==> config.mk <==
export PLATFORM = asap7
export DESIGN_NAME = uart_tx_arbiter
export DESIGN_NICKNAME = d
export VERILOG_FILES = /design/src/rtl/uart_tx_arbiter_pkg.sv /design/src/rtl/uart_tx_arbiter_rr_picker.sv /design/src/rtl/uart_tx_arbiter.sv
export SDC_FILE = /design/constraint.sdc
export NUM_CORES = 1
export LEC_CHECK = 0
export BUFFER_PORTS_ARGS = -buffer_cell BUFx2_ASAP7_75t_R
export CELL_PAD_IN_SITES_DETAIL_PLACEMENT = 1
export CELL_PAD_IN_SITES_GLOBAL_PLACEMENT = 1
export CORE_MARGIN = 1
export CORE_UTILIZATION = 43
export CORNER = BC
export DETAILED_ROUTE_END_ITERATION = 10
export PLACE_DENSITY = 0.95
export SLEW_MARGIN = 40
export SYNTH_ARGS = -nofsm -noshare
export SYNTH_HDL_FRONTEND = slang
export SYNTH_HIERARCHICAL = 1
export SYNTH_MINIMUM_KEEP_SIZE = 0
export SYNTH_SLANG_ARGS = --single-unit
==> constraint.sdc <==
# times in ps, capacitances in fF
create_clock -name clk -period 425 [get_ports clk]
set_clock_uncertainty 15 [all_clocks]
set_input_delay 63.75 -clock clk [delete_from_list [all_inputs] [get_ports clk]]
set_output_delay 63.75 -clock clk [all_outputs]
set_load 2 [all_outputs]
==> src/rtl/uart_tx_arbiter_pkg.sv <==
// Shared types for the UART transmit arbiter.
// FSM encoding and the requester index width helper.
package uart_tx_arbiter_pkg;

    typedef enum logic [1:0] {
        IDLE  = 2'd0,
        FETCH = 2'd1,
        WAIT  = 2'd2
    } state_t;

    function automatic int idx_w(input int n);
        return (n > 2) ? $clog2(n) : 1;
    endfunction

endpackage

==> src/rtl/uart_tx_arbiter_rr_picker.sv <==
// Combinational round-robin picker.
// Searches upward from last_winner+1, wrapping.
module uart_rr_picker
    import uart_tx_arbiter_pkg::*;
#(
    parameter int n_req = 4,
    localparam int IW = idx_w(n_req)
) (
    input  logic [n_req-1:0] i_req,
    input  logic [IW-1:0]    i_last_winner,
    output logic [IW-1:0]    o_winner,
    output logic             o_any
);

    logic          w_found;
    logic [IW-1:0] w_pos;
    int            w_sum;

    // First requester after the previous winner, modulo n_req
    always_comb begin
        w_found  = 1'b0;
        o_winner = '0;
        w_pos    = '0;
        w_sum    = 0;
        for (int i = 1; i <= n_req; i++) begin
            w_sum = (int'(i_last_winner) + i) % n_req;
            w_pos = IW'(w_sum);
            if (!w_found && i_req[w_pos]) begin
                w_found  = 1'b1;
                o_winner = w_pos;
            end
        end
    end

    assign o_any = |i_req;

endmodule

==> src/rtl/uart_tx_arbiter.sv <==
// Packet-granular round-robin arbiter in front of one UART TX.
// Holds a grant for a whole packet; one byte in flight at a time.
module uart_tx_arbiter
    import uart_tx_arbiter_pkg::*;
#(
    parameter int n_req        = 4,
    parameter int idle_timeout = 1024
) (
    input  logic                 clk,
    input  logic                 reset,
    input  logic [n_req-1:0]     req_valid,
    input  logic [8*n_req-1:0]   req_data,
    input  logic [n_req-1:0]     req_last,
    output logic [n_req-1:0]     req_ready,
    output logic [n_req-1:0]     grant,
    output logic                 busy,
    output logic [7:0]           uart_data_tx,
    output logic                 uart_start_transmit,
    input  logic                 uart_end_transmit
);

    localparam int IW = idx_w(n_req);
    localparam int TW = (idle_timeout > 0) ? $clog2(idle_timeout + 1) : 1;
    localparam logic [TW-1:0]    TMO_LAST = TW'(idle_timeout - 1);
    localparam logic [IW-1:0]    IDX_LAST = IW'(n_req - 1);
    localparam logic [n_req-1:0] ONE      = n_req'(1);

    state_t             r_state, w_state_nxt;
    logic [n_req-1:0]   r_grant, w_grant_nxt;
    logic [IW-1:0]      r_gidx, w_gidx_nxt;
    logic [IW-1:0]      r_last_winner, w_last_winner_nxt;
    logic [7:0]         r_data, w_data_nxt;
    logic               r_last, w_last_nxt;
    logic               r_start, w_start_nxt;
    logic [TW-1:0]      r_tmo, w_tmo_nxt;
    logic [n_req-1:0]   w_ready;

    logic [IW-1:0]      w_winner;
    logic               w_any;
    logic               w_valid_g;
    logic               w_last_g;
    logic [7:0]         w_byte_g;

    uart_rr_picker #(
        .n_req (n_req)
    ) u_picker (
        .i_req         (req_valid),
        .i_last_winner (r_last_winner),
        .o_winner      (w_winner),
        .o_any         (w_any)
    );

    // Select the granted lane's valid, last and byte
    always_comb begin
        w_valid_g = 1'b0;
        w_last_g  = 1'b0;
        w_byte_g  = 8'h00;
        for (int i = 0; i < n_req; i++) begin
            if (r_gidx == IW'(i)) begin
                w_valid_g = req_valid[i];
                w_last_g  = req_last[i];
                w_byte_g  = req_data[8*i +: 8];
            end
        end
    end

    // Next-state and datapath updates for the packet FSM
    always_comb begin
        w_state_nxt       = r_state;
        w_grant_nxt       = r_grant;
        w_gidx_nxt        = r_gidx;
        w_last_winner_nxt = r_last_winner;
        w_data_nxt        = r_data;
        w_last_nxt        = r_last;
        w_start_nxt       = 1'b0;
        w_tmo_nxt         = r_tmo;
        w_ready           = '0;
        unique case (r_state)
            IDLE: begin
                if (w_any) begin
                    w_grant_nxt = ONE << w_winner;
                    w_gidx_nxt  = w_winner;
                    w_state_nxt = FETCH;
                end
            end
            FETCH: begin
                w_ready = r_grant;
                if (w_valid_g) begin
                    w_data_nxt  = w_byte_g;
                    w_last_nxt  = w_last_g;
                    w_start_nxt = 1'b1;
                    w_tmo_nxt   = '0;
                    w_state_nxt = WAIT;
                end else if (idle_timeout != 0) begin
                    if (r_tmo == TMO_LAST) begin
                        w_last_winner_nxt = r_gidx;
                        w_grant_nxt       = '0;
                        w_tmo_nxt         = '0;
                        w_state_nxt       = IDLE;
                    end else begin
                        w_tmo_nxt = r_tmo + 1'b1;
                    end
                end
            end
            WAIT: begin
                if (uart_end_transmit) begin
                    if (r_last) begin
                        w_last_winner_nxt = r_gidx;
                        w_grant_nxt       = '0;
                        w_state_nxt       = IDLE;
                    end else begin
                        w_state_nxt = FETCH;
                    end
                end
            end
            default: begin
                w_grant_nxt = '0;
                w_state_nxt = IDLE;
            end
        endcase
    end

    // State and datapath registers with synchronous active-low reset
    always_ff @(posedge clk) begin
        if (!reset) begin
            r_state       <= IDLE;
            r_grant       <= '0;
            r_gidx        <= '0;
            r_last_winner <= IDX_LAST;
            r_data        <= 8'h00;
            r_last        <= 1'b0;
            r_start       <= 1'b0;
            r_tmo         <= '0;
        end else begin
            r_state       <= w_state_nxt;
            r_grant       <= w_grant_nxt;
            r_gidx        <= w_gidx_nxt;
            r_last_winner <= w_last_winner_nxt;
            r_data        <= w_data_nxt;
            r_last        <= w_last_nxt;
            r_start       <= w_start_nxt;
            r_tmo         <= w_tmo_nxt;
        end
    end

    assign req_ready           = w_ready;
    assign grant               = r_grant;
    assign busy                = (r_state != IDLE);
    assign uart_data_tx        = r_data;
    assign uart_start_transmit = r_start;

endmodule
==> results of run 1 <==
## placed cells by master (no fill, tap or decap), drive strengths merged
cell,n
AND2,22
AND3,10
AND4,8
AO21,18
AO32,10
AOI21,5
AOI211,1
BUF,68
DFFHQN,31
INV,50
NAND2,21
NOR2,3
OA21,3
OA211,15
OA31,2
OAI21,4
OR2,12
OR3,8
OR4,5
OR5,2
XNOR2,1
XOR2,2
## logic make-up (layout without fill, tap and decap cells)
| family | count (synthesis) | in the layout |
|---|---|---|
| buf+inv | 59 | 118 |
| xor+xnor | 3 | 3 |
| compound gates | 58 | 58 |
| flops | 31 | 31 |
| simple gates | 91 | 91 |
## final cells by class
type / instances / area (µm²)
fill: 485 / 28.7
timing repair buffer: 61 / 4.46
clock buffer: 7 / 0.714
multi-input combinational: 152 / 15.3
sequential: 31 / 9.04
tap: 58 / 1.69
clock inverter: 1 / 0.0729
inverter: 49 / 2.20
## report_power, final
| group | switching, µW | internal [µW] | total, µW | leakage, µW |
|---|---|---|---|---|
| logic | 52.9 | 56.0 | 109 | 0.0152 |
| registers | 10.2 | 125 | 135 | 0.00500 |
| clock network | 39.4 | 38.5 | 77.9 | 0.000582 |
## worst paths after layout
path	to	from	slack, ps	cells past startpoint
worst min-delay path	r_tmo[10]	r_tmo[10]	24	1
worst max-delay path	r_tmo[9]	r_gidx[1]	182	6
worst max register to register	r_tmo[9]	r_gidx[1]	182	6
worst min register to register	r_tmo[10]	r_tmo[10]	24	1
## synth_stat cells
master / instances / area [µm²]
XNOR2x2: 1 / 0.160
AO32x1: 10 / 1.17
BUFx2: 7 / 0.510
NOR2x1: 3 / 0.262
OR4x1: 4 / 0.408
NAND2x1: 21 / 1.84
AOI211x1: 1 / 0.175
OR3x1: 7 / 0.612
AOI21x1: 5 / 0.583
OA211x2: 15 / 1.75
INVx1: 47 / 2.06
BUFx4f: 1 / 0.117
INVx3: 2 / 0.146
AO21x2: 4 / 0.408
AO21x1: 14 / 1.22
OR5x1: 2 / 0.233
AND4x1: 8 / 0.816
BUFx6f: 2 / 0.292
DFFHQNx1: 31 / 9.04
AND2x4: 1 / 0.146
OR4x2: 1 / 0.117
XOR2x2: 2 / 0.321
OR3x2: 1 / 0.102
OA21x2: 3 / 0.306
OAI21x1: 4 / 0.467
OR2x2: 12 / 1.05
AND2x2: 21 / 1.84
OA31x2: 2 / 0.437
AND3x1: 10 / 0.875
## per-stage QoR
stage                     instance area, µm²  total power (µW)
final                                   33.5               322
after global routing                    33.5               333
after CTS                               33.5               324
after detailed placement                32.7               249
after global placement                  32.7               247
after floorplan                         27.5               228
## layer usage
layer  routed length [µm]  global-route usage
M2                    191               0.139
M3                    299               0.155
M4                     51              0.0341
M5                     36              0.0368
M6                      0                   0
M7                      0                   0
## state kept, by name (all words and copies together), names as in the netlist
signal	count
grant	4
r_gidx	2
r_last	1
r_last_winner	2
r_state	2
r_tmo	11
uart_data_tx	8
uart_start_transmit	1
==> flow_summary_export.csv, run 1 <==
group,metric,value,unit
timing,relSlewSlack,0.684,
drt,wl_per_cell,1.61,µm
timing,min_period_over_period,0.573,
placed_design,port_buffers,60,
synth,syn-num-nets,285,
synth,synth-compound-area-share,0.237,
cells_and_area,fin_cells,359,
cells_and_area,fin_nets,343,
cells_and_area,area_growth,21.9,%
cts,clockBufferDepth,2,
cells_and_area,antennaDiodeCount,0,
timing,setup_viol,0,
cts,cts_resized,0,
die,die_w,9.99,µm
cts,clk_pin_slew,24,ps
drt,first_pass_iters,4,
cts,cts.sinks,31,
grt,grt_pass1_wl,970,µm
synth,synthesis.area,27.5,µm²
cts,htreeDepth,2,
cts,cts_tree,"done",
worst_setup_path,slowest_stage,"OA31x2",
synth,synthSimpleGateAreaFrac,0.302,
synth,synth_comb_area_leader,"simple AND/OR/NAND/NOR gates",
cells_and_area,drive_gt1_frac,0.445,
die,die_y,9.99,µm
worst_setup_path,worst-path-buf-inv,2,
drt,vias,2206,
grt,grt_pass1_vias,2288,
worst_setup_path,path_cells,"BUFx3, INVx3, AOI211x1, OA31x2, OAI21x1, AOI21x1",
die,start_util,0.442,
drt,via_per_inst,6.14,
die,dieArea,99.8,µm²
worst_hold_path,min_path_type,"reg -> reg",
placed_design,pre_cts_ws,179,ps
cts,post-cts-setup-buffer-count,0,
die,rows,29,
drt,drt-total-wl,579,µm
worst_setup_path,crit_required,439,ps
synth,ys_seq_area_frac,0.329,
timing,rsz0062_at_grt,"no",
grt,grt_overflow,0,
timing,fin_crit,243,ps
power_and_ir_drop,leakagePower,0.0207,µW
cts,ctsHoldBuffers,0,
cts,cts_buffers,5,
timing,setup_ws,182,ps
die,core-area,62.2,µm²
drt,drtIter0Drc,58,
synth,syn_inst,242,
power_and_ir_drop,vdd_drop_max,0.00230,V
worst_setup_path,cpPeakStageDelay,50,ps
timing,setup_tns,0,ps
power_and_ir_drop,cellPowerDensity,9620,nW/µm²
run_status,outcome,"completed",
timing,hold_viol_final,0,
grt,grt_use_total,0.0749,
synth,ys.warnings.count,33,
placed_design,dp.cells,351,
die,io_pins,61,
cells_and_area,post-route-util,0.539,
grt,grt_start_max_net_pins,34,
placed_design,dp_hpwl,463,µm
placed_design,gp_congestion,0.532,
cts,clock_latency,38,ps
timing,fmax,4110,MHz
synth,synthAdderAreaFrac,0,
drt,ant_nets,0,
worst_setup_path,arrival,257,ps
worst_setup_path,cp_max_fo,33,
timing,worstMarginPinSlew,101,ps
drt,drc_errors,0,
cts,clock-root-buffer,"BUFx2",
synth,syn_area_per_cell,0.113,µm²
timing,whs,24.0,ps
worst_setup_path,crit_path_start_kind,"flop",
synth,synth-xor-area-share,0.0175,
worst_setup_path,setup.worst_path.end_class,"flop",
synth,ys_ff_latch,31,
timing,finalMaxSlewViolations,0,
worst_setup_path,crit_type,"reg -> reg",
worst_setup_path,cpLargestDelayFamily,"compound AO/OA/AOI/OAI gates",
run,cap_violations,0,
synth,synth_cell_types,29,
No activity file was read; power rests on OpenSTA's default activity.
==> run 2, diff against run 1 <==
Settings changed: CORE_UTILIZATION 43 to 40, PLACE_DENSITY 0.95 to 0.93.
Clock period 425 ps to 230 ps, I/O delays scaled along.
==> run 2 against run 1 <==
Effect of this change:
- sequential cell count unchanged
- clock power up 26%
- hold slack worse by 7.3 ps
- cell count up 1.9%
- wire length down 1.6%
- sequential power up 83%
- via count down 0.45%
==> flow_summary_export.csv, run 2 (synthesized netlist as in run 1, its figures left out) <==
group,metric,value,unit
worst_hold_path,hold_depth,3,
worst_setup_path,cp_max_fo,5,
run,cap_violations,0,
cts,post-cts-setup-buffer-count,0,
placed_design,dp.cells,360,
timing,fmax,4670,MHz
die,rows,30,
placed_design,gp_congestion,0.525,
worst_hold_path,min-delay-start,"reset",
cells_and_area,drive_gt1_frac,0.454,
worst_hold_path,min_path_type,"in -> reg",
worst_setup_path,arrival,230,ps
drt,wl_per_cell,1.56,µm
power_and_ir_drop,intPower,374,µW
power_and_ir_drop,p_seq_frac,0.445,
power_and_ir_drop,p_sw_frac,0.325,
cells_and_area,top_register,"r_tmo",
drt,drc_errors,0,
timing,rsz0062_at_grt,"no",
timing,finalMaxSlewViolations,0,
drt,vias,2196,
worst_setup_path,crit_required,246,ps
timing,setup_viol,0,
power_and_ir_drop,clockPowerShare,0.177,
cells_and_area,antennaDiodeCount,0,
worst_setup_path,worst_r2r_endpoint,"grant[3]",
power_and_ir_drop,p_sw,180,µW
cells_and_area,mostFrequentLayoutCell,"BUFx2",
cts,clk_pin_slew,19,ps
worst_setup_path,timing.rr.start,"r_last_winner[1]",
timing,setup_tns,0,ps
worst_setup_path,r2r_setup_slack,16,ps
worst_setup_path,crit_type,"reg -> reg",
cts,cts.sinks,31,
power_and_ir_drop,leakagePower,0.0213,µW
timing,relSlewSlack,0.813,
worst_setup_path,crit_path_start_kind,"flop",
drt,drtIter0Drc,28,
worst_setup_path,worst-path-buf-inv,2,
die,start_util,0.413,
die,core-area,66.5,µm²
power_and_ir_drop,vdd_drop_max,0.00359,V
drt,drt-total-wl,570,µm
grt,grt_start_max_net_pins,28,
die,die_y,10.3,µm
drt,via_per_inst,6.00,
placed_design,port_buffers,60,
timing,min_period_over_period,0.931,
cts,htreeDepth,2,
power_and_ir_drop,combinationalPowerShare,0.378,
die,io_pins,61,
grt,grt_pass1_wl,994,µm
worst_setup_path,setup.worst_path.end_class,"flop",
cells_and_area,fin_nets,350,
cts,cts_buffers,5,
cts,cts_resized,0,
worst_setup_path,reg2reg_depth,8,
timing,fin_crit,214,ps
cts,ctsHoldBuffers,0,
worst_hold_path,whs_endpoint,"r_last_winner[0]",
die,dieArea,106,µm²
cells_and_area,area_growth,23.1,%
grt,grt_use_total,0.0699,
cts,clock_latency,36,ps
grt,grt_pass1_vias,2322,
cells_and_area,largest_reg_flops,11,
worst_setup_path,cpPeakStageDelay,40,ps
die,die_w,10.3,µm
cts,clockBufferDepth,2,
placed_design,dp_hpwl,475,µm
power_and_ir_drop,cellPowerDensity,16400,nW/µm²
cts,clock-root-buffer,"BUFx2",
worst_setup_path,cpLargestDelayFamily,"simple AND/OR/NAND/NOR gates",
cts,cts_tree,"done",
drt,first_pass_iters,4,
run_status,outcome,"completed",
drt,ant_nets,0,
cells_and_area,fin_cells,366,
cells_and_area,final_cell_mix,"BUFx2 (66), INVx1 (47), DFFHQNx1 (31)",
grt,grt_overflow,0,
timing,hold_viol_final,0,
worst_setup_path,slowest_stage,"DFFHQNx1",
worst_setup_path,path_cells,"INVx1, INVx1, OR3x1, OA211x2, AOI21x1, AND4x1, AND4x1, AO21x2",
timing,worstMarginPinSlew,59.9,ps
run 2: cell count changes in the layout (fill, tap and decap cells not counted), sizes merged:
| cell | change |
|---|---|
| BUF | +6 |
| INV | -1 |
run 2: worst max path at each step:
stage	start	to	slack [ps]	cells after the start
2_1_floorplan	r_tmo[1]	r_tmo[7]	20	5
3_3_place_gp	r_last_winner[1]	grant[2]	17	8
3_5_place_dp	r_last_winner[1]	grant[3]	12	8
4_1_cts	r_last_winner[1]	grant[3]	16	8
5_1_grt	r_last_winner[1]	grant[3]	9	8
6_report	r_last_winner[1]	grant[3]	16	8
run 2: metrics by stage:
stage          instance area, µm²  utilization  power [µW]  hold WS, ps  setup slack [ps]
4_1_cts                      33.8        0.508         557         16.3              16.1
3_3_place_gp                 33.4        0.502         463         22.1              17.2
5_1_grt                      33.8        0.508         574         15.9              8.82
3_5_place_dp                 33.4        0.502         466         22.2              12.0
6_report                     33.8        0.508         554         16.7              15.9
2_1_floorplan                27.5            -         422         20.7              20.4
run 2: final cells by class:
| cell class | count | area, µm² |
|---|---|---|
| flip-flops and latches | 31 | 9.04 |
| well taps | 60 | 1.75 |
| multi-input cells | 152 | 15.3 |
| inverters | 49 | 2.20 |
| fillers | 529 | 32.7 |
| clock buffers | 6 | 0.437 |
| repair buffers | 68 | 5.07 |
run 2: power by group through the flow:
| stage | Combinational, µW | Clock (µW) | Sequential [µW] |
|---|---|---|---|
| global route | 221 | 105 | 248 |
| floorplan | 171 | 0 | 250 |
| global placement | 209 | 0 | 255 |
| detailed placement | 211 | 0 | 255 |
| CTS | 211 | 99.3 | 247 |
| finish | 210 | 97.9 | 247 |
run 2: metal layers:
| metal | up-vias | routed length, µm | global-route usage |
|---|---|---|---|
| M7 | - | 0 | 0 |
| M6 | 0 | 0 | 0 |
| M5 | 0 | 35 | 0.0327 |
| M4 | 38 | 40 | 0.0277 |
| M3 | 92 | 283 | 0.148 |
| M2 | 1126 | 211 | 0.131 |
| M1 | 940 | - | - |
run 2: worst register-to-register path: stages, from the launching register on:
cell and delay, ps:
DFFHQNx1 40, INVx1 17, INVx1 13, OR3x1 21, OA211x2 28, AOI21x1 14
AND4x1 27, AND4x1 23, AO21x2 12
